Note: the PDK is modified. The flow below ran on IHP SG13G2 with a modified .lib file, in which the cells' delays, pin capacitances and power were randomly rescaled. The results are therefore not those of the original IHP SG13G2. The other PDK files (.lef, .gds, wire RC) are unchanged.

### config.mk
export PLATFORM = ihp-sg13g2
export DESIGN_NAME = bus16_arbiter_flat
export DESIGN_NICKNAME = d
export VERILOG_FILES = /design/src/rtl/bus16_arbiter_if.sv /design/src/rtl/bus16_arbiter.sv /design/src/flat_wrapper.sv
export SDC_FILE = /design/constraint.sdc
export NUM_CORES = 1
export LEC_CHECK = 0
export BUFFER_PORTS_ARGS = -buffer_cell sg13g2_buf_2
export CORE_UTILIZATION = 33
export CTS_BUF_LIST = sg13g2_buf_4 sg13g2_buf_8 sg13g2_buf_16
export DETAILED_ROUTE_END_ITERATION = 7
export LIB_FILES = /design/modified/sg13g2_stdcell_typ_1p20V_25C.lib
export MAX_ROUTING_LAYER = Metal4
export PLACE_DENSITY = 0.65
export SYNTH_ARGS = -nofsm -noshare
export SYNTH_HDL_FRONTEND = slang
export SYNTH_SLANG_ARGS = --single-unit
### constraint.sdc
create_clock -name clk -period 1.2 [get_ports clk]
set_clock_uncertainty 0.15 [all_clocks]
set_input_delay 0.18 -clock clk [delete_from_list [all_inputs] [get_ports clk]]
set_output_delay 0.18 -clock clk [all_outputs]
set_load 0.02 [all_outputs]
### src/rtl/bus16_arbiter_if.sv
// Requester-side bundle for bus16_arbiter: per-requester request/data in, grant and bus out.
interface bus16_arbiter_if #(
  parameter int unsigned N_REQ  = 4,
  parameter int unsigned DATA_W = 16
);
  localparam int unsigned IDX_W = $clog2(N_REQ);

  logic [N_REQ-1:0]        req;
  logic [N_REQ*DATA_W-1:0] wdata;
  logic [N_REQ-1:0]        wvalid;
  logic [N_REQ-1:0]        gnt;
  logic [IDX_W-1:0]        owner;
  logic [DATA_W-1:0]       bus_data;
  logic                    bus_valid;
  logic                    timeout;

  modport master (
    output req, wdata, wvalid,
    input  gnt, owner, bus_data, bus_valid, timeout
  );

  modport slave (
    input  req, wdata, wvalid,
    output gnt, owner, bus_data, bus_valid, timeout
  );
endinterface

### src/rtl/bus16_arbiter.sv
// Round-robin owner arbiter driving the shared 16-bit bus through a registered mux.
// Optional forced release after MAX_HOLD grant cycles: define BUS16_ARB_TIMEOUT_EN.
module bus16_arbiter #(
  parameter int unsigned N_REQ    = 4,
  parameter int unsigned DATA_W   = 16,
  parameter int unsigned MAX_HOLD = 16
) (
  input  logic            clk,
  input  logic            rst,
  bus16_arbiter_if.slave  bus
);
  localparam int unsigned IDX_W = $clog2(N_REQ);

  typedef enum logic [1:0] {IDLE, GRANT, TURN} state_t;

  state_t             state_q, state_d;
  logic [N_REQ-1:0]   gnt_q, gnt_d;
  logic [IDX_W-1:0]   owner_q, owner_d;
  logic [IDX_W-1:0]   rr_ptr_q, rr_ptr_d;
  logic [DATA_W-1:0]  bus_data_q, bus_data_d;
  logic               bus_valid_q, bus_valid_d;
  logic               timeout_q, timeout_d;
  logic [IDX_W-1:0]   sel;
  logic               found;
  logic               hold_hit;
  logic [DATA_W-1:0]  wdata_arr [N_REQ];

  function automatic logic [IDX_W-1:0] wrap_idx(input int unsigned v);
    return IDX_W'(v % N_REQ);
  endfunction

  always_comb begin
    for (int i = 0; i < int'(N_REQ); i++) begin
      wdata_arr[i] = bus.wdata[i*DATA_W +: DATA_W];
    end
  end

  // First requester at or after rr_ptr, scanning upward with wrap.
  always_comb begin
    found = 1'b0;
    sel   = rr_ptr_q;
    for (int unsigned k = 0; k < N_REQ; k++) begin
      if (!found && bus.req[wrap_idx(32'(rr_ptr_q) + k)]) begin
        found = 1'b1;
        sel   = wrap_idx(32'(rr_ptr_q) + k);
      end
    end
  end

`ifdef BUS16_ARB_TIMEOUT_EN
  localparam int unsigned HOLD_W = $clog2(MAX_HOLD);
  logic [HOLD_W-1:0] hold_q, hold_d;
  assign hold_hit = bus.req[owner_q] && (hold_q == HOLD_W'(MAX_HOLD - 1));
`else
  wire unused_max_hold = (MAX_HOLD > 1);
  assign hold_hit = 1'b0;
`endif

  // Next-state and next-output logic.
  always_comb begin
    state_d     = state_q;
    gnt_d       = gnt_q;
    owner_d     = owner_q;
    rr_ptr_d    = rr_ptr_q;
    bus_data_d  = bus_data_q;
    bus_valid_d = 1'b0;
    timeout_d   = 1'b0;
`ifdef BUS16_ARB_TIMEOUT_EN
    hold_d      = hold_q;
`endif
    unique case (state_q)
      IDLE: begin
        if (found) begin
          state_d  = GRANT;
          gnt_d    = N_REQ'(1) << sel;
          owner_d  = sel;
          rr_ptr_d = wrap_idx(32'(sel) + 32'd1);
`ifdef BUS16_ARB_TIMEOUT_EN
          hold_d   = '0;
`endif
        end
      end
      GRANT: begin
        bus_data_d = wdata_arr[owner_q];
        if (!bus.req[owner_q] || hold_hit) begin
          state_d   = TURN;
          gnt_d     = '0;
          timeout_d = hold_hit;
        end else begin
          bus_valid_d = bus.wvalid[owner_q];
`ifdef BUS16_ARB_TIMEOUT_EN
          hold_d      = hold_q + HOLD_W'(1);
`endif
        end
      end
      TURN:    state_d = IDLE;
      default: state_d = IDLE;
    endcase
  end

  always_ff @(posedge clk or posedge rst) begin
    if (rst) begin
      state_q     <= IDLE;
      gnt_q       <= '0;
      owner_q     <= '0;
      rr_ptr_q    <= '0;
      bus_data_q  <= '0;
      bus_valid_q <= 1'b0;
      timeout_q   <= 1'b0;
`ifdef BUS16_ARB_TIMEOUT_EN
      hold_q      <= '0;
`endif
    end else begin
      state_q     <= state_d;
      gnt_q       <= gnt_d;
      owner_q     <= owner_d;
      rr_ptr_q    <= rr_ptr_d;
      bus_data_q  <= bus_data_d;
      bus_valid_q <= bus_valid_d;
      timeout_q   <= timeout_d;
`ifdef BUS16_ARB_TIMEOUT_EN
      hold_q      <= hold_d;
`endif
    end
  end

  assign bus.gnt       = gnt_q;
  assign bus.owner     = owner_q;
  assign bus.bus_data  = bus_data_q;
  assign bus.bus_valid = bus_valid_q;
  assign bus.timeout   = timeout_q;

endmodule

### src/flat_wrapper.sv
// flat-port wrapper written by rule: the top's interface ports become plain ports
module bus16_arbiter_flat 
#(
  parameter int unsigned N_REQ    = 4,
  parameter int unsigned DATA_W   = 16,
  parameter int unsigned MAX_HOLD = 16
)
  (clk, rst, bus_req, bus_wdata, bus_wvalid, bus_gnt, bus_owner, bus_bus_data, bus_bus_valid, bus_timeout);
  bus16_arbiter_if #(.N_REQ(N_REQ), .DATA_W(DATA_W)) bus_i ();
  input  logic clk;
  input  logic rst;
  input wire logic [$bits(bus_i.req)-1:0] bus_req;
  input wire logic [$bits(bus_i.wdata)-1:0] bus_wdata;
  input wire logic [$bits(bus_i.wvalid)-1:0] bus_wvalid;
  output wire logic [$bits(bus_i.gnt)-1:0] bus_gnt;
  output wire logic [$bits(bus_i.owner)-1:0] bus_owner;
  output wire logic [$bits(bus_i.bus_data)-1:0] bus_bus_data;
  output wire logic [$bits(bus_i.bus_valid)-1:0] bus_bus_valid;
  output wire logic [$bits(bus_i.timeout)-1:0] bus_timeout;
  assign bus_i.req = bus_req;
  assign bus_i.wdata = bus_wdata;
  assign bus_i.wvalid = bus_wvalid;
  assign bus_gnt = bus_i.gnt;
  assign bus_owner = bus_i.owner;
  assign bus_bus_data = bus_i.bus_data;
  assign bus_bus_valid = bus_i.bus_valid;
  assign bus_timeout = bus_i.timeout;
  bus16_arbiter #(.N_REQ(N_REQ), .DATA_W(DATA_W), .MAX_HOLD(MAX_HOLD)) u_core (.clk(clk), .rst(rst), .bus(bus_i));
endmodule
### ihp-sg13g2_excerpts/config.mk
# Some lines of ihp-sg13g2/config.mk
# A value set with ?= is a default, which the design's own settings replace.
export DONT_USE_CELLS += \
sg13g2_lgcp_1 \
sg13g2_sighold \
sg13g2_slgcp_1 \
sg13g2_dfrbp_2
export IO_PLACER_V ?= Metal2
export IO_PLACER_H ?= Metal3
export CORE_MARGIN ?= 17.5
export PLACE_DENSITY ?= 0.65
export MIN_ROUTING_LAYER    ?= Metal2
export MAX_ROUTING_LAYER    ?= Metal5
### ihp-sg13g2_excerpts/tech.lef
# Some lines of ihp-sg13g2/lef/sg13g2_tech.lef
LAYER Metal2
  TYPE ROUTING ;
  DIRECTION VERTICAL ;
  PITCH 0.48 ;
  WIDTH 0.20 ;
END Metal2
LAYER Metal3
  TYPE ROUTING ;
  DIRECTION HORIZONTAL ;
  PITCH 0.42 ;
  WIDTH 0.20 ;
END Metal3
LAYER Metal4
  TYPE ROUTING ;
  DIRECTION VERTICAL ;
  PITCH 0.48 ;
  WIDTH 0.20 ;
END Metal4
LAYER Metal5
  TYPE ROUTING ;
  DIRECTION HORIZONTAL ;
  PITCH 0.42 ;
  WIDTH 0.20 ;
END Metal5
# Some lines of ihp-sg13g2/lef/sg13g2_stdcell.lef
SITE CoreSite
  CLASS CORE ;
  SIZE 0.48 BY 3.78 ;
END CoreSite
### ihp-sg13g2_excerpts/setRC.tcl
# Some lines of ihp-sg13g2/setRC.tcl
# Resistance in kohm and capacitance in pF, per um of wire. Final timing uses extracted values instead.
set_layer_rc -layer Metal2 -resistance 2.53519E-03 -capacitance 1.69121E-04
set_layer_rc -layer Metal3 -resistance 1.54329E-03 -capacitance 1.82832E-04
set_layer_rc -layer Metal4 -resistance 6.31424E-04 -capacitance 1.66454E-04
set_layer_rc -layer Metal5 -resistance 6.84051E-04 -capacitance 8.57431E-05
set_wire_rc -signal -resistance 2.07259E-03 -capacitance 1.73072E-04
set_wire_rc -clock -resistance 2.48603E-03 -capacitance 1.44812E-04
### ihp-sg13g2_excerpts/modified/cells.lib
/* modified .lib: these are not the original PDK's values */
/* An excerpt, not the whole library; the values are the modified ones that the flow read. It holds,
   for a selection of cell families, the type with the most total area after synthesis (run 1). It
   also covers part of the worst setup path after layout (run 1). Delay tables are given for some
   arcs of that path, cut to the rows and columns near its slews and loads. Of an arc's conditions,
   only those that set its delay on the path are kept. Further tables are examples, with their first
   few index points only. Other cells, attributes and tables are omitted. */
/* /design/modified/sg13g2_stdcell_typ_1p20V_25C.lib (modified) */
library (sg13g2_stdcell_typ_1p20V_25C) {
  delay_model : table_lookup;
  capacitive_load_unit (1,pf);
  leakage_power_unit : "1pW";
  time_unit : "1ns";
  voltage_unit : "1V";
  input_threshold_pct_fall : 50;
  input_threshold_pct_rise : 50;
  nom_voltage : 1.2;
  output_threshold_pct_fall : 50;
  output_threshold_pct_rise : 50;
  slew_lower_threshold_pct_fall : 20;
  slew_lower_threshold_pct_rise : 20;
  slew_upper_threshold_pct_fall : 80;
  slew_upper_threshold_pct_rise : 80;
  power_lut_template (POWER_7x7ds1) {
    variable_1 : input_transition_time;
    variable_2 : total_output_net_capacitance;
  }
  lu_table_template (TIMING_DELAY_7x7ds1) {
    variable_1 : input_net_transition;
    variable_2 : total_output_net_capacitance;
  }
  power_lut_template (passive_POWER_7x1ds1) {
    variable_1 : input_transition_time;
  }
  cell (sg13g2_a21o_1) {
    area : 12.7008;
    cell_leakage_power : 356.166;
    pin (X) {
      direction : "output";
      function : "((A1*A2)+B1)";
      timing () {
        related_pin : "B1";
        timing_sense : positive_unate;
        timing_type : combinational;
        when : "(A1 * !A2)";
        cell_fall (TIMING_DELAY_7x7ds1) {
          index_1 ("0.0186, 0.0966");
          index_2 ("0.001, 0.0234, 0.039");
          values ( \
            "0.0748164, 0.128445, 0.158282", \
            "0.101717, 0.155654, 0.185755" \
          );
        }
      }
    }
    pin (A1) {
      direction : "input";
      capacitance : 0.00274476;
    }
    pin (A2) {
      direction : "input";
      capacitance : 0.00283541;
    }
    pin (B1) {
      direction : "input";
      capacitance : 0.00265795;
    }
  }
  cell (sg13g2_and2_1) {
    area : 9.072;
    cell_leakage_power : 236.689;
    pin (X) {
      direction : "output";
      function : "(A*B)";
      timing () {
        related_pin : "B";
        timing_sense : positive_unate;
        timing_type : combinational;
        cell_fall (TIMING_DELAY_7x7ds1) {
          index_1 ("0.0186, 0.0966");
          index_2 ("0.001, 0.0234");
          values ( \
            "0.076806, 0.147456", \
            "0.121707, 0.193771" \
          );
        }
      }
    }
    pin (A) {
      direction : "input";
      capacitance : 0.00335618;
    }
    pin (B) {
      direction : "input";
      capacitance : 0.00334768;
    }
  }
  cell (sg13g2_buf_16) {
    area : 45.36;
    cell_leakage_power : 2369.02;
    pin (X) {
      direction : "output";
      function : "A";
      timing () {
        related_pin : "A";
        timing_sense : positive_unate;
        timing_type : combinational;
        cell_rise (TIMING_DELAY_7x7ds1) {
          index_1 ("0.0186, 0.0966");
          index_2 ("0.001, 0.3744, 0.624");
          values ( \
            "0.0498129, 0.115648, 0.154863", \
            "0.0833129, 0.150211, 0.189342" \
          );
        }
      }
    }
    pin (A) {
      direction : "input";
      capacitance : 0.0192664;
    }
  }
  cell (sg13g2_dfrbpq_1) {
    area : 48.9888;
    cell_leakage_power : 1082.29;
    pin (Q) {
      direction : "output";
      function : "IQ";
    }
    pin (CLK) {
      direction : "input";
      capacitance : 0.00299125;
      internal_power () {
        rise_power (passive_POWER_7x1ds1) {
          index_1 ("0.0186, 0.0966, 0.174");
          values ( \
            "0.0146922, 0.0141785, 0.0142136" \
          );
        }
      }
    }
    pin (D) {
      direction : "input";
      capacitance : 0.00153319;
    }
    pin (RESET_B) {
      direction : "input";
      capacitance : 0.00549359;
    }
    ff (IQ,IQN) {
      clear : "RESET_B'";
      clocked_on : "CLK";
      next_state : "D";
    }
  }
  cell (sg13g2_dfrbpq_2) {
    area : 50.8032;
    pin (Q) {
      direction : "output";
      function : "IQ";
      timing () {
        related_pin : "CLK";
        timing_sense : non_unate;
        timing_type : rising_edge;
        cell_rise (TIMING_DELAY_7x7ds1) {
          index_1 ("0.0186, 0.0966, 0.174");
          index_2 ("0.001, 0.0468");
          values ( \
            "0.205999, 0.294271", \
            "0.252184, 0.340446", \
            "0.283779, 0.372021" \
          );
        }
      }
    }
    pin (CLK) {
      direction : "input";
      capacitance : 0.00300138;
    }
    pin (D) {
      direction : "input";
      capacitance : 0.00153714;
    }
    pin (RESET_B) {
      direction : "input";
      capacitance : 0.00554118;
    }
    ff (IQ,IQN) {
      clear : "RESET_B'";
      clocked_on : "CLK";
      next_state : "D";
    }
  }
  cell (sg13g2_inv_1) {
    area : 5.4432;
    cell_leakage_power : 117.186;
    pin (Y) {
      direction : "output";
      function : "!(A)";
      timing () {
        related_pin : "A";
        timing_sense : negative_unate;
        timing_type : combinational;
        cell_rise (TIMING_DELAY_7x7ds1) {
          index_1 ("0.0186, 0.0966");
          index_2 ("0.001, 0.0234, 0.039");
          values ( \
            "0.0246776, 0.101876, 0.153764", \
            "0.0478001, 0.152855, 0.20681" \
          );
        }
      }
    }
    pin (A) {
      direction : "input";
      capacitance : 0.00367034;
    }
  }
  cell (sg13g2_mux2_1) {
    area : 18.144;
    pin (X) {
      direction : "output";
      function : "(!S*A0)+(S*A1)";
      timing () {
        related_pin : "A1";
        timing_sense : positive_unate;
        timing_type : combinational;
        cell_fall (TIMING_DELAY_7x7ds1) {
          index_1 ("0.0186, 0.0966");
          index_2 ("0.001, 0.0234");
          values ( \
            "0.074685, 0.132261", \
            "0.0990798, 0.157416" \
          );
        }
      }
    }
    pin (A0) {
      direction : "input";
      capacitance : 0.00375374;
    }
    pin (A1) {
      direction : "input";
      capacitance : 0.00389422;
    }
    pin (S) {
      direction : "input";
      capacitance : 0.00681792;
    }
  }
  cell (sg13g2_mux4_1) {
    area : 38.1024;
    cell_leakage_power : 627.716;
    pin (X) {
      direction : "output";
      function : "(A0*(!S0*!S1))+(A1*(S0*!S1))+(A2*(!S0*S1))+(A3*(S0*S1))";
      timing () {
        related_pin : "S0";
        timing_sense : negative_unate;
        timing_type : combinational;
        when : "(A2 * !A3 * S1)";
        cell_fall (TIMING_DELAY_7x7ds1) {
          index_1 ("0.0186, 0.0966");
          index_2 ("0.001, 0.0234");
          values ( \
            "0.150023, 0.21235", \
            "0.18051, 0.242728" \
          );
        }
      }
      internal_power () {
        related_pin : "S1";
        rise_power (POWER_7x7ds1) {
          index_1 ("0.0186, 0.0966, 0.174");
          index_2 ("0.001, 0.0234");
          values ( \
            "0.00550299, 0.0057244", \
            "0.0057201, 0.00598828", \
            "0.00592135, 0.00612418" \
          );
        }
      }
    }
    pin (A0) {
      direction : "input";
      capacitance : 0.00375624;
    }
    pin (A1) {
      direction : "input";
      capacitance : 0.00372565;
    }
    pin (A2) {
      direction : "input";
      capacitance : 0.00375442;
    }
    pin (A3) {
      direction : "input";
      capacitance : 0.00383779;
    }
    pin (S0) {
      direction : "input";
      capacitance : 0.0111359;
    }
    pin (S1) {
      direction : "input";
      capacitance : 0.00677437;
    }
  }
  cell (sg13g2_nand2_1) {
    area : 7.2576;
    cell_leakage_power : 114.556;
    pin (Y) {
      direction : "output";
      function : "!(A*B)";
      timing () {
        related_pin : "A";
        timing_sense : negative_unate;
        timing_type : combinational;
        cell_rise (TIMING_DELAY_7x7ds1) {
          index_1 ("0.0186, 0.0966");
          index_2 ("0.001, 0.0234");
          values ( \
            "0.0222636, 0.0851231", \
            "0.0428315, 0.126923" \
          );
        }
      }
    }
    pin (A) {
      direction : "input";
      capacitance : 0.00389601;
    }
    pin (B) {
      direction : "input";
      capacitance : 0.00402046;
    }
  }
  cell (sg13g2_nor2b_1) {
    area : 9.072;
    cell_leakage_power : 166.73;
    pin (Y) {
      direction : "output";
      function : "!(A+!B_N)";
      timing () {
        related_pin : "A";
        timing_sense : negative_unate;
        timing_type : combinational;
        cell_rise (TIMING_DELAY_7x7ds1) {
          index_1 ("0.0186, 0.0966, 0.174");
          index_2 ("0.001, 0.0234, 0.039");
          values ( \
            "0.0286108, 0.136151, 0.209187", \
            "0.0471858, 0.164722, 0.237851", \
            "0.0571992, 0.19181, 0.266092" \
          );
        }
      }
    }
    pin (A) {
      direction : "input";
      capacitance : 0.00362512;
    }
    pin (B_N) {
      direction : "input";
      capacitance : 0.00280975;
    }
  }
  cell (sg13g2_o21ai_1) {
    area : 9.072;
    cell_leakage_power : 139.304;
    pin (Y) {
      direction : "output";
      function : "!((A1+A2)*B1)";
      timing () {
        related_pin : "A1";
        timing_sense : negative_unate;
        timing_type : combinational;
        cell_rise (TIMING_DELAY_7x7ds1) {
          index_1 ("0.0186, 0.0966");
          index_2 ("0.001, 0.0234, 0.039");
          values ( \
            "0.0594889, 0.199028, 0.294576", \
            "0.08486, 0.227868, 0.323668" \
          );
        }
      }
      internal_power () {
        related_pin : "B1";
        rise_power (POWER_7x7ds1) {
          index_1 ("0.0186, 0.0966");
          index_2 ("0.001, 0.0234, 0.039");
          values ( \
            "0.00212315, 0.002767, 0.00275744", \
            "0.00193088, 0.00247109, 0.00251995" \
          );
        }
      }
    }
    pin (A1) {
      direction : "input";
      capacitance : 0.00333783;
    }
    pin (A2) {
      direction : "input";
      capacitance : 0.00330719;
    }
    pin (B1) {
      direction : "input";
      capacitance : 0.00317753;
    }
  }
  cell (sg13g2_or2_1) {
    area : 9.072;
    cell_leakage_power : 166.598;
    pin (X) {
      direction : "output";
      function : "(A+B)";
    }
    pin (A) {
      direction : "input";
      capacitance : 0.00266625;
    }
    pin (B) {
      direction : "input";
      capacitance : 0.00248089;
    }
  }
  cell (sg13g2_or2_2) {
    area : 10.8864;
    pin (X) {
      direction : "output";
      function : "(A+B)";
      timing () {
        related_pin : "B";
        timing_sense : positive_unate;
        timing_type : combinational;
        cell_fall (TIMING_DELAY_7x7ds1) {
          index_1 ("0.0186, 0.0966");
          index_2 ("0.001, 0.0468, 0.078");
          values ( \
            "0.10052, 0.169649, 0.202675", \
            "0.130732, 0.200077, 0.233376" \
          );
        }
      }
    }
    pin (A) {
      direction : "input";
      capacitance : 0.00265258;
    }
    pin (B) {
      direction : "input";
      capacitance : 0.00246632;
    }
  }
  cell (sg13g2_tielo) {
    area : 7.2576;
    cell_leakage_power : 66.5252;
    pin (L_LO) {
      direction : "output";
      function : "0";
    }
  }
}
The following results are with the modified .lib, not the original.
# Cells and area after synthesis (run 1), for the excerpt's cell types
# cell count total_area_um2
set synth_cells_by_type {}
lappend synth_cells_by_type {dfrbpq_1 27 1322.7}
lappend synth_cells_by_type {mux4_1 18 685.8}
lappend synth_cells_by_type {mux2_1 17 308.4}
lappend synth_cells_by_type {o21ai_1 9 81.6}
lappend synth_cells_by_type {nor2b_1 6 54.4}
lappend synth_cells_by_type {a21o_1 4 50.8}
lappend synth_cells_by_type {buf_16 1 45.4}
lappend synth_cells_by_type {nand2_1 5 36.3}
lappend synth_cells_by_type {or2_1 3 27.2}
lappend synth_cells_by_type {inv_1 4 21.8}
lappend synth_cells_by_type {or2_2 1 10.9}
lappend synth_cells_by_type {and2_1 1 9.1}
lappend synth_cells_by_type {tielo 1 7.3}
lappend synth_cells_by_type {{types not in the excerpt (12)} 27 266.7}
lappend synth_cells_by_type {total 124 2928.4}

# Worst setup path after layout (run 1), arc by arc
# With extracted wires. A load is pins plus wire; the timer also models wire resistance, so a delay can differ from the table's value at that load.
dict set report layout_launch {
  path_type {reg2reg}
  launch_clock_arrival_ns 0.1746
}
# cell pins edges wire_delay_in_ns input_slew_ns fanout load_cap_pF cell_delay_ns
set layout_arcs {}
lappend layout_arcs {dfrbpq_2 {CLK -> Q} {rise -> rise} 0.0000 0.0454 2 0.0214 0.2612}
lappend layout_arcs {mux4_1 {S0 -> X} {rise -> fall} 0.0003 0.0684 3 0.0163 0.2120}
lappend layout_arcs {mux2_1 {A1 -> X} {fall -> fall} 0.0002 0.0618 1 0.0035 0.0947}
lappend layout_arcs {or2_2 {B -> X} {fall -> fall} 0.0000 0.0285 5 0.0205 0.1338}
lappend layout_arcs {and2_1 {B -> X} {fall -> fall} 0.0001 0.0508 1 0.0038 0.1043}
lappend layout_arcs {a21o_1 {B1 -> X} {fall -> fall} 0.0000 0.0296 1 0.0037 0.0851}
dict set report layout_path_end {
  arrival_time_ns 1.0663
  t_required_ns 1.0925
  slack_ns 0.0262
}

The following results are with the modified .lib, not the original.
==> results.txt, run 1 <==
The flow ran to the end, and the final reports show no timing, DRC or antenna violations. The die covers 16,700 um2. Synthesis produced 124 cells. The HPWL after detailed placement is 6050 um. Counting instances, the worst hold path has a depth of 3. In this run the tightest slew margin relative to its limit is 89.7%. The cell sitting at the root of the clock tree is a sg13g2_buf_4.

The worst register-to-register path ends at u_core.bus.gnt[1]$_DFFE_PP0P_. The number of storage elements in the synthesis netlist was 27; the final weighted congestion in routability-driven placement was 0.745. The run gives 2930 um2 as the post-synth design cell area. Power spread over the standard cell area amounts to 1340 nW/um2. The tools report the kind of start point of the critical path as a register. The floorplan has 24 rows. The logs give 0 for the final number of max-transition violations and 17.6 mV for the largest voltage drop on the vdd net. The setup path with the least slack is of type reg -> reg. The detail route stage leaves a number of antenna-violating nets equal to 0.

The worst hold path begins at bus_wdata[27]. The number of antenna diodes in the final layout is 0. The horizontal die dimension came out at 129 um.

The cell with the largest stage delay on the worst path is sg13g2_dfrbpq_2. 98 I/O pins were placed. For the pre-CTS setup slack, the log shows -0.0415 ns.

The detailed router placed 1,337 vias in this run. In the layout the commonest cells are 103 x sg13g2_buf_2, 23 x sg13g2_dfrbpq_1, 18 x sg13g2_mux4_1, 17 x sg13g2_mux2_1, 13 x sg13g2_buf_1. The largest net degree at the start of global routing is 9, and the number of fill cells is 500.

The clock period could shrink to 1.17 ns. The floorplan step defined a core boundary enclosing 8490 um2. Global routing finished with a remaining overflow of 0. The startpoint identified for the worst register-to-register timing path is u_core.bus.owner[1]$_DFFE_PP0P_. Endpoint of the worst hold-timing path: u_core.bus.bus_data[11]$_DFFE_PP0P_. For this design the static power due to leakage is 383 nW.

Cells fill 47.4% of the core in the end. Traced cell by cell, the critical path runs through mux4_1 > mux2_1 > or2_2 > and2_1 > a21o_1. The maximum clock rate is 0.852 GHz. Cell family with the largest share of critical-path delay: multiplexers.

For the aggregate global-route resource usage, the log shows 8.07%. The slew of the pin with the lowest slew margin works out to 0.259 ns. The tools report the well-tap cell count as 0. The number of buffers between clock root and the deepest sink was 2. The classification of the worst-slack hold path was in -> reg.

The slack of the worst reg-to-reg path came out at 0.03 ns. Final wirelength: 7100 um. Compared with the post-synthesis result, the final layout area differs by 37.5%. In the final design database the tool counted 317 nets. The worst endpoint required time was 1.09 ns; the mean cell area of the mapped netlist was 23.6 um2. Setup violations remaining at the end of the flow were counted as 0. Of all nets on the critical path, the largest fanout is 5.

Counting every sink on the clock net gives 27. TritonCTS built the clock tree. For the global-route wire length before repair, the log shows 10,300 um.

The share of the Yosys chip area taken by registers is 45.2%. The final sum of negative setup slack came out at 0 ns. The total power is 5.41 mW, and the post-detailed-route wirelength per cell is 29.1 um. For the data arrival time at the worst-slack endpoint, the log shows 1.07 ns.

The number of endpoints with negative hold slack in the final report is 0. The leading cell type in the layout, fill and taps excluded was sg13g2_buf_2. Clock tree synthesis inserted a total of 5 buffers. Setup repair after global routing could not meet its margin everywhere. The run gives 4 as the number of search-and-repair iterations in the first detailed-routing pass. The via count of the first global-routing pass was 1,550; the number of synthesis warnings was 1. Kind of capture point of the worst setup path: a register. On the final layout, the worst hold slack is 0.148 ns. Cells with a size suffix above 1 make up 49.2% of the layout. When the netlist entered floorplanning its net count stood at 198. After the first detailed-routing iteration, the DRC count stood at 64. For this run, the slowest stage of the critical path takes 0.26 ns. The die outline height works out to 129 um.

For the final worst-path setup slack, the log shows 0.0262 ns. The number of levels in the clock H-tree was 2; the number of maximum-capacitance constraint violations was 0. The later pin in the worst-skew pair is clocked with a latency of 0.17 ns.

Number of max-fanout violations in the final report: 0. The length in cells of the worst reg-to-reg path is 5. After detailed routing, the number of vias per cell comes to 5.48.

The tools report the initial antenna violation count as 0. The tools report the effective utilization at floorplan as 34.5%. Counting buffers and inverters, the worst setup path is 5 cells deep. Dividing the final minimum period by the clock period gives 97.8%. The number of buffers and inverters on the critical path is 0.

After clock tree synthesis, the clock-pin slew on the worst setup and hold paths is 0.05 ns. In this run, distinct cell masters in the synthesized netlist total 25. In this run the tool buffered the top-level ports with 96 buffer cells.

After detailed routing, the number of remaining DRC violations is 0.
[worst max-delay path by stage]
stage	start	end	slack [ns]
6_report	u_core.bus.owner[1]$_DFFE_PP0P_	u_core.bus.gnt[1]$_DFFE_PP0P_	0.03
5_1_grt	u_core.bus.owner[1]$_DFFE_PP0P_	u_core.bus.gnt[1]$_DFFE_PP0P_	-0.02
4_1_cts	u_core.rr_ptr_q[1]$_DFFE_PP0P_	u_core.bus.gnt[1]$_DFFE_PP0P_	0.007
3_5_place_dp	rst	u_core.bus.bus_data[4]$_DFFE_PP0P_	-0.04
3_3_place_gp	bus_req[2]	u_core.bus.gnt[0]$_DFFE_PP0P_	0.03
2_1_floorplan	u_core.bus.owner[1]$_DFFE_PP0P_	u_core.bus.gnt[1]$_DFFE_PP0P_	-0.04
[registers in the layout, indices dropped and copies added, names as in the netlist]
register              cells
u_core.bus.gnt            4
u_core.bus.bus_valid      1
u_core.bus.owner          2
u_core.bus.bus_data      16
u_core.state_q            2
u_core.rr_ptr_q           2
[power breakdown]
part	internal [mW]	switching (mW)
clock	0.204	0.200
combinational	1.27	1.09
sequential	2.47	0.177
[synthesized netlist by cell type, drive strengths merged]
cell	instances	area share [%]
dfrbpq	27	45
mux4	18	23
mux2	17	11
buf	9	4.5
o21ai	9	2.8
nor2b	6	1.9
nand2	5	1.2
nor3	5	1.5
a21o	4	1.7
inv	4	0.74
or2	4	1.3
a21oi	3	0.93
nand2b	3	0.93
nor2	3	0.74
nor4	2	0.74
a221oi	1	0.50
and2	1	0.31
nand3	1	0.31
or3	1	0.43
tielo	1	0.25
[per-stage QoR]
stage / instances / cell area (um2)
2_1_floorplan: 124 / 2930
3_3_place_gp: 232 / 3890
3_5_place_dp: 234 / 3900
4_1_cts: 242 / 4000
5_1_grt: 244 / 4030
6_report: 244 / 4030
[cells by family (layout without fill, tap and decap cells)]
group | count (synthesis) | after routing | share of synthesized area (%)
and+or+nand+nor | 31 | 31 | 9.42
muxes | 35 | 35 | 34.0
AOI/OAI and AO/OA | 17 | 17 | 5.95
other | 1 | 1 | 0.248
DFF | 27 | 27 | 45.2
buffers and inverters | 13 | 133 | 5.27
[final cells by class]
| type | count | area (um2) | share of cell area, % |
|---|---|---|---|
| tie cells | 1 | 7.26 | 0.180 |
| clock buffers | 5 | 72.6 | 1.80 |
| clock inverters | 3 | 16.3 | 0.406 |
| multi-input cells | 83 | 1450 | 36.0 |
| inverters | 4 | 23.6 | 0.586 |
| flip-flops and latches | 27 | 1330 | 33.0 |
| repair buffers | 121 | 1130 | 28.0 |
[routing by layer]
layer | track usage, % | vias up | share of wire (%) | wire length [um]
Metal3 | 10.4 | 14 | 49 | 3470
Metal5 | - | - | 0 | 0
Metal2 | 13.0 | 579 | 50 | 3570
Metal4 | 0.0575 | 0 | 0.90 | 64
Metal1 | - | 744 | - | -
[tightest hold or removal path: stages]
cell           delay (ns)
sg13g2_buf_2         0.05
sg13g2_mux4_1        0.11
sg13g2_mux2_1        0.06
[repair_timing]
| action | 4_1_cts | 5_1_grt |
|---|---|---|
| hold buffers | 0 | 0 |
| pin swaps | 0 | 3 |
| gates cloned | 0 | 0 |
| endpoints found under the hold margin | 0 | 0 |
| setup endpoints to repair | 5 | 7 |
| resized for setup | 2 | 5 |
| setup buffers | 0 | 2 |
Note: power is estimated with default switching activity, not from simulation.
==> inputs of run 2 (changes only) <==
--- a/config.mk
+++ b/config.mk
@@ -12,6 +12,7 @@
 export LIB_FILES = /design/modified/sg13g2_stdcell_typ_1p20V_25C.lib
 export MAX_ROUTING_LAYER = Metal4
 export PLACE_DENSITY = 0.65
+export SETUP_SLACK_MARGIN = 0.4
 export SYNTH_ARGS = -nofsm -noshare
 export SYNTH_HDL_FRONTEND = slang
 export SYNTH_SLANG_ARGS = --single-unit
The following results are with the modified .lib, not the original.
==> run 2 against run 1 <==
Against the previous run:
- register-to-register slack improved by 0.03 ns
- first-iteration DRC count rose by 33%
- final area rose by 22%
- via count rose by 20%
- maximum frequency rose by 3.0%
- clock-buffer cell count did not move
==> results.txt, run 2 (same netlist as run 1, synthesis figures left out) <==
The number of buffer and inverter instances along the worst setup path is 1 (+1), and the total power is 7.03 mW (+30%). The worst slew margin relative to its limit came out at 91.3% (+1.7 points). The final weighted congestion in routability-driven placement was 0.680 (-8.7%). The run finished with clean final reports. The logs give 16,700 um2 (unchanged) for the total die area and 0.133 ns (-0.0155 ns) for the tightest hold margin. The highest cell delay on the worst timing path was 0.28 ns (+0.02 ns); the sequential cell area was 1340 um2 (+1.1%). For the number of search-and-repair iterations in the first detailed-routing pass, the log shows 4 (unchanged). The run gives 436 (-13%) as the number of fill cells. The count of non-filler cells in the finished layout was 287 (+18%). Number of buffers between clock root and the deepest sink: 2 (unchanged). For the total number of clock tree sinks, the log shows 27 (unchanged). The routing layer with the top usage in global route was Metal2. The number of buffers created by CTS is 5 (unchanged). The number of cell rows came out at 24 (unchanged). TritonCTS built the clock tree. The area of the placeable core is 8490 um2 (unchanged), and the count of input and output buffers is 96 (unchanged). The initial antenna violation count came out at 0 (unchanged). The setup path with the least slack is of type reg -> reg. Hold-critical path depth: 3 (unchanged).

For the well-tap cell count, the log shows 0 (unchanged). The number of endpoints failing setup at the final stage came out at 0 (unchanged). The clock tree root driver cell is sg13g2_buf_4. The kind of start point of the critical path was a register.

The final wirelength was 8590 um (+21%); the cell count after placement was 230 (-1.7%). The number of max-fanout violations in the final report is 0 (unchanged). For the Metal4 demand-to-capacity share in global routing, the log shows 0% (-0.057 points).

Setup repair after global routing could not meet its margin everywhere. The data arrival time at the worst-slack endpoint is 1.02 ns (-0.05 ns), and the number of nets in the finished design is 360 (+14%). Largest net degree at the start of global routing: 9 (unchanged). The cell family with the largest share of critical-path delay was multiplexers.

The global route total overflow is 0 (unchanged). Flip-flop count of the largest register after layout: 16 (unchanged). The via count of the first global-routing pass came out at 1,612 (+4.0%). The Metal2 track utilization from global routing is 17.1% (+4.1 points), and the power density over the cells is 1430 nW/um2 (+6.3%). The final number of max-transition violations was 0 (unchanged). For the worst endpoint required time, the log shows 1.08 ns (about the same). The worst setup path is captured at a register. The horizontal die dimension came out at 129 um (unchanged). The Metal3 track demand over resource is 8.64% (-1.8 points). In the layout the commonest cells are 96 x sg13g2_buf_2, 41 x sg13g2_buf_1, 18 x sg13g2_mux4_1, 17 x sg13g2_mux2_1.

For the maximum clock rate, the log shows 0.877 GHz (+3.0%). The run gives 98 (unchanged) as the count of boundary I/O pins. The final cycle utilization of the critical path was 95.0% (-2.8 points). In this run the critical register-to-register path is captured at u_core.bus.gnt[2]$_DFFE_PP0P_. The die outline height is 129 um (unchanged).

The detailed placement HPWL was 6060 um (about the same); the register clock-pin slew on the reported worst setup and hold paths was 0.05 ns (about the same). The tools report the area occupied by multi-input gates as 1510 um2 (+4.3%). The tools report the core occupancy in the finished layout as 58.0% (+11 points). For hold timing, the worst endpoint is u_core.bus.bus_valid$_DFF_PP0_.

On the critical path, the stage with the largest delay is an instance of sg13g2_dfrbpq_2. The startpoint identified for the worst register-to-register timing path is u_core.bus.owner[1]$_DFFE_PP0P_. The post-detailed-route wirelength per cell is 29.9 um (+2.8%), and the number of endpoints with negative hold slack in the final report is 0 (unchanged). The run gives 8.96 mV (-49%) as the largest voltage drop on the vdd net. The source of the critical timing path was u_core.bus.owner[1]$_DFFE_PP0P_. The number of nets with antenna violations after detailed routing is 0 (unchanged). The number of maximum-capacitance constraint violations was 0 (unchanged); the global-route wire length before repair was 11,300 um (+9.4%). The biggest fanout along the worst timing path came out at 4 (-1). For the count of antenna diodes in the layout, the log shows 0 (unchanged). The final worst-path setup slack is 0.0601 ns (+0.0338 ns).

The hold buffer count at cts was 0 (unchanged); the effective utilization at floorplan was 34.5% (unchanged). The number of vias per cell works out to 5.61 (+2.4%). The hold path startpoint is bus_wvalid[1]. The slack of the worst reg-to-reg path came out at 0.06 ns (+0.03 ns). The layout cell share with drive strength beyond 1 was 54.4% (+5.2 points). The length in cells of the worst reg-to-reg path works out to 6 (+1). The library cell used most frequently in the layout, excluding fill and tap cells, is sg13g2_buf_2. The area growth from synthesis to layout is 68.3%. The min-delay analysis places its worst path in the category in -> reg.

The pre-CTS setup slack came out at 0.0591 ns (+0.101 ns). For the source-to-sink clock delay at the later pin of the worst-skew pair, the log shows 0.18 ns (about the same). The tools report the number of levels in the clock H-tree as 2 (unchanged). The run gives 85 (+33%) as the first-iteration detailed-routing DRC count.

The run gives 359 nW (-6.3%) as the static leakage. The signal on the critical path passes through mux4_1 > mux2_1 > or2_2 > buf_2 > nand2_1 > o21ai_1. The slew of the pin with the lowest slew margin was 0.217 ns (-0.0421 ns). The count of unresolved DRC violations after routing came out at 0 (unchanged). Final critical path time including I/O delays and setup: 1.14 ns (-0.0338 ns).

The aggregate global-route resource usage was 8.57% (+0.50 points). The number of vias after detailed routing was 1,610 (+20%).
-- run 2: layer usage --
| layer | vias to the layer above | part of all wire (%) | wire length, um |
|---|---|---|---|
| Metal4 | 0 | 2.0 | 169 |
| Metal2 | 742 | 61 | 5250 |
| Metal3 | 33 | 37 | 3170 |
| Metal5 | - | 0 | 0 |
| Metal1 | 835 | - | - |
-- run 2: worst register-to-register path, stage by stage, from the launching register on --
cell and delay, ns:
sg13g2_dfrbpq_2 0.28, sg13g2_mux4_1 0.20, sg13g2_mux2_1 0.09, sg13g2_or2_2 0.11, sg13g2_buf_2 0.08, sg13g2_nand2_1 0.04, sg13g2_o21ai_1 0.05
-- run 2: layout make-up --
type | count | area share, %
clock buffer | 5 | 1.47
clock inverter | 3 | 0.331
inverter | 4 | 0.700
multi-input combinational | 83 | 30.6
sequential | 27 | 27.3
tie | 1 | 0.147
timing repair buffer | 164 | 39.4
-- run 2: how the worst max path moves through the flow --
stage | end | depth (start not counted)
global placement | u_core.bus.gnt[1]$_DFFE_PP0P_ | 6
floorplan | u_core.bus.gnt[1]$_DFFE_PP0P_ | 6
detailed placement | u_core.bus.gnt[1]$_DFFE_PP0P_ | 5
finish | u_core.bus.gnt[2]$_DFFE_PP0P_ | 6
CTS | u_core.bus.gnt[1]$_DFFE_PP0P_ | 5
global route | u_core.bus.gnt[2]$_DFFE_PP0P_ | 6
-- run 2: power breakdown --
group	total, mW	internal [mW]	switching, mW
Combinational	3.90	2.49	1.41
Clock	0.409	0.204	0.205
Sequential	2.72	2.50	0.221
-- run 2: stage by stage --
| stage | setup TNS, ns | cell area [um2] |
|---|---|---|
| 5_1_grt | 0 | 4930 |
| 4_1_cts | 0 | 4370 |
| 6_report | 0 | 4930 |
| 2_1_floorplan | -0.0406 | 3020 |
| 3_5_place_dp | 0 | 3890 |
| 3_3_place_gp | 0 | 3890 |
-- run 2: what timing repair did --
action                     in CTS  in global routing
setup buffers                  27                 22
pin swaps                       1                  8
setup endpoints to repair      50                 50
gates resized for setup        23                 36
==> inputs of run 3 (changes only) <==
--- a/config.mk
+++ b/config.mk
@@ -6,12 +6,14 @@
 export NUM_CORES = 1
 export LEC_CHECK = 0
 export BUFFER_PORTS_ARGS = -buffer_cell sg13g2_buf_2
-export CORE_UTILIZATION = 33
+export CELL_PAD_IN_SITES_DETAIL_PLACEMENT = 0
+export CELL_PAD_IN_SITES_GLOBAL_PLACEMENT = 2
+export CORE_UTILIZATION = 27
 export CTS_BUF_LIST = sg13g2_buf_4 sg13g2_buf_8 sg13g2_buf_16
 export DETAILED_ROUTE_END_ITERATION = 7
 export LIB_FILES = /design/modified/sg13g2_stdcell_typ_1p20V_25C.lib
 export MAX_ROUTING_LAYER = Metal4
-export PLACE_DENSITY = 0.65
+export PLACE_DENSITY = 0.79
 export SETUP_SLACK_MARGIN = 0.4
 export SYNTH_ARGS = -nofsm -noshare
 export SYNTH_HDL_FRONTEND = slang
The following results are with the modified .lib, not the original.
==> run 3 against run 2 <==
Against the previous run:
- largest power group unchanged
- sequential power hardly changed
- maximum frequency increased by 0.48%
- routed wire length decreased by 3.6%
- via count shrank 5.5%
- critical endpoint is now u_core.bus.gnt[1]$_DFFE_PP0P_
- non-clock buffer count decreased by 8
- power decreased by 5.6%
==> results.txt, run 3 (same netlist as run 1, synthesis figures left out) <==
The flow ran to the end, and the final reports show no timing, DRC or antenna violations. The startpoint-to-endpoint class of the critical path was reg -> reg. The initial antenna violation count came out at 0 (unchanged). The final critical path time including I/O delays and setup is 1.13 ns (-0.00549 ns). The kind of capture point of the worst setup path was a register. The number of search-and-repair iterations in the first detailed-routing pass was 4 (unchanged). The run gives 93.1% (+1.8 points) as the worst slew margin relative to its limit. The run gives 1.09 ns (about the same) as the worst endpoint required time. For the data arrival time at the worst-slack endpoint, the log shows 1.03 ns (about the same). The largest voltage drop on the vdd net was 15.3 mV (+71%). The combinational fraction of design power came out at 52.7% (-2.8 points). Classification of the worst-slack hold path: in -> async. TritonCTS built the clock tree. The maximum clock rate is 0.881 GHz (+0.48%), and the post-detailed-route wirelength per cell is 29.7 um (-0.81%). The library cells used most frequently in the layout, excluding fill and tap cells, are 98 x sg13g2_buf_2, 35 x sg13g2_buf_1, 18 x sg13g2_mux4_1, 17 x sg13g2_mux2_1, 16 x sg13g2_buf_8.

The via count of the first global-routing pass is 1,648 (+2.2%). The tools report the number of cell rows as 27 (+13%). Well-tap cell count: 0 (unchanged). The run gives 98 (unchanged) as the count of boundary I/O pins. Area occupied by multi-input gates: 1510 um2 (-0.24%).

The final number of max-transition violations is 0 (unchanged). Setup repair after global routing could not meet its margin everywhere. Traced cell by cell, the critical path runs through mux4_1 > mux2_1 > or2_2 > and2_1 > a21o_1.

Global-route wire length before repair: 11,700 um (+3.8%). The count of antenna diodes in the layout is 0 (unchanged). Clock tree root driver cell: sg13g2_buf_4. The number of vias per cell was 5.46 (-2.8%); the detailed placement HPWL was 6280 um (+3.7%).

The tightest hold margin is 0.129 ns (-0.00434 ns). The die outline height is 139 um (+7.7%), and the number of levels in the clock H-tree is 2 (unchanged). The proportion of total power due to net switching is 26.2% (+0.11 points).

Final cycle utilization of the critical path: 94.5% (-0.46 points). The clock share of power is 6.3% (+0.5 points), and the number of max-fanout violations in the final report is 0 (unchanged). The aggregate global-route resource usage came out at 7.74% (-0.84 points). The number of nets with antenna violations after detailed routing came out at 0 (unchanged). The final weighted congestion in routability-driven placement was 0.707 (+3.9%).

The logs give 0 (unchanged) for the global route total overflow and 4.90 mW (-5.8%) for the internal power contribution. The area growth from synthesis to layout is 61.5%. The final wirelength was 8280 um (-3.6%); the pre-CTS setup slack was 0.0489 ns (-0.0101 ns). The tools report the proportion of power drawn by flip-flops and latches as 41.0% (+2.3 points).

The highest cell delay on the worst timing path was 0.26 ns (-0.02 ns). For the number of endpoints with negative hold slack in the final report, the log shows 0 (unchanged). The layout cell share with drive strength beyond 1 was 54.8% (+0.48 points); the power density over the cells was 1400 nW/um2 (-1.6%). Number of nets in the finished design: 352 (-2.2%). The tools report the first-iteration detailed-routing DRC count as 57 (-33%). The reported net switching power is 1.74 mW (-5.2%).

The total die area is 19,400 um2 (+16%), and the biggest fanout along the worst timing path is 2 (-2). The count of input and output buffers was 96 (unchanged); the total number of clock tree sinks was 27 (unchanged). The number of buffers created by CTS was 5 (unchanged).

The logs give 0 (unchanged) for the hold buffer count at cts and 0.17 ns (about the same) for the source-to-sink clock delay at the later pin of the worst-skew pair. The run gives 1350 um2 (+0.13%) as the sequential cell area. The tools report the number of fill cells as 631 (+45%).

The logs give 0 (unchanged) for the number of maximum-capacitance constraint violations and 27.7% (-6.8 points) for the effective utilization at floorplan. The run gives 0.0656 ns (+0.00549 ns) as the final worst-path setup slack. The largest net degree at the start of global routing is 9 (unchanged), and the horizontal die dimension is 139 um (+7.7%).

The library cell used most frequently in the layout, excluding fill and tap cells, is sg13g2_buf_2. The tools report the static leakage as 511 nW (+42%). Area of the placeable core: 10,600 um2 (+25%). The slowest stage of the critical path belongs to the cell sg13g2_dfrbpq_2. The register clock-pin slew on the reported worst setup and hold paths is 0.05 ns (about the same). The flip-flop count of the largest register after layout is 16 (unchanged).

The number of buffers between clock root and the deepest sink is 2 (unchanged). Number of endpoints failing setup at the final stage: 0 (unchanged). The count of unresolved DRC violations after routing is 0 (unchanged), and the number of vias after detailed routing is 1,522 (-5.5%). The slew of the pin with the lowest slew margin works out to 0.173 ns (-0.0444 ns). The worst setup path is launched from a register.
run 3: worst max-delay path: cells and delay by family, from the launching register on:
family	cells	cell delay [ns]
and+or+nand+nor	2	0.22
AOI/OAI and AO/OA	1	0.09
muxes	2	0.28
DFF	1	0.26
run 3: metal layers:
layer | wire length [um] | part of all wire (%) | track usage, % | vias to the layer above
Metal1 | - | - | - | 815
Metal2 | 4170 | 50 | 12.6 | 685
Metal3 | 4020 | 49 | 9.87 | 22
Metal4 | 97 | 1.2 | 0 | 0
Metal5 | 0 | 0 | - | -
run 3: repair_timing:
item,4_1_cts,5_1_grt
endpoints found under the setup margin,50,50
hold endpoints to repair,0,0
pin swaps,4,3
resized for setup,28,18
setup buffers,27,10
run 3: power by group through the flow:
stage / registers (mW) / clock network, mW / logic [mW]
floorplan: 2.85 / 0 / 1.60
global placement: 2.69 / 0 / 2.56
detailed placement: 2.69 / 0 / 2.56
CTS: 2.68 / 0.422 / 3.17
global route: 2.76 / 0.452 / 3.73
finish: 2.72 / 0.415 / 3.50
run 3: path summary, 6_finish.rpt:
kind	startpoint	to	slack [ns]	depth (start not counted)
worst max-delay path	u_core.bus.owner[1]$_DFFE_PP0P_	u_core.bus.gnt[1]$_DFFE_PP0P_	0.07	5
worst min-delay path	rst	u_core.rr_ptr_q[1]$_DFFE_PP0P_	0.13	2
worst max register to register	u_core.bus.owner[1]$_DFFE_PP0P_	u_core.bus.gnt[1]$_DFFE_PP0P_	0.07	5
worst min register to register	u_core.bus.gnt[3]$_DFFE_PP0P_	u_core.bus.gnt[3]$_DFFE_PP0P_	0.20	1
max in group asynchronous	rst	u_core.state_q[1]$_DFFE_PP0P_	0.55	3
min in group clk	bus_wvalid[1]	u_core.bus.bus_valid$_DFF_PP0_	0.14	3
run 3: layout make-up:
| class | instances | area share (%) |
|---|---|---|
| repair buffers | 156 | 36.9 |
| multi-input cells | 83 | 31.8 |
| tie cells | 1 | 0.153 |
| flip-flops and latches | 27 | 28.5 |
| clock inverters | 3 | 0.345 |
| inverters | 4 | 0.729 |
| clock buffers | 5 | 1.53 |
run 3: metrics by stage:
step	total power [mW]	util [%]	std cells	cell area [um2]	TNS (ns)
2_1_floorplan	4.45	-	124	3020	-0.0406
3_3_place_gp	5.24	37.7	234	3980	0
3_5_place_dp	5.24	37.7	234	3980	0
4_1_cts	6.28	42.5	269	4500	0
5_1_grt	6.94	44.7	279	4730	0
6_report	6.64	44.7	279	4730	0
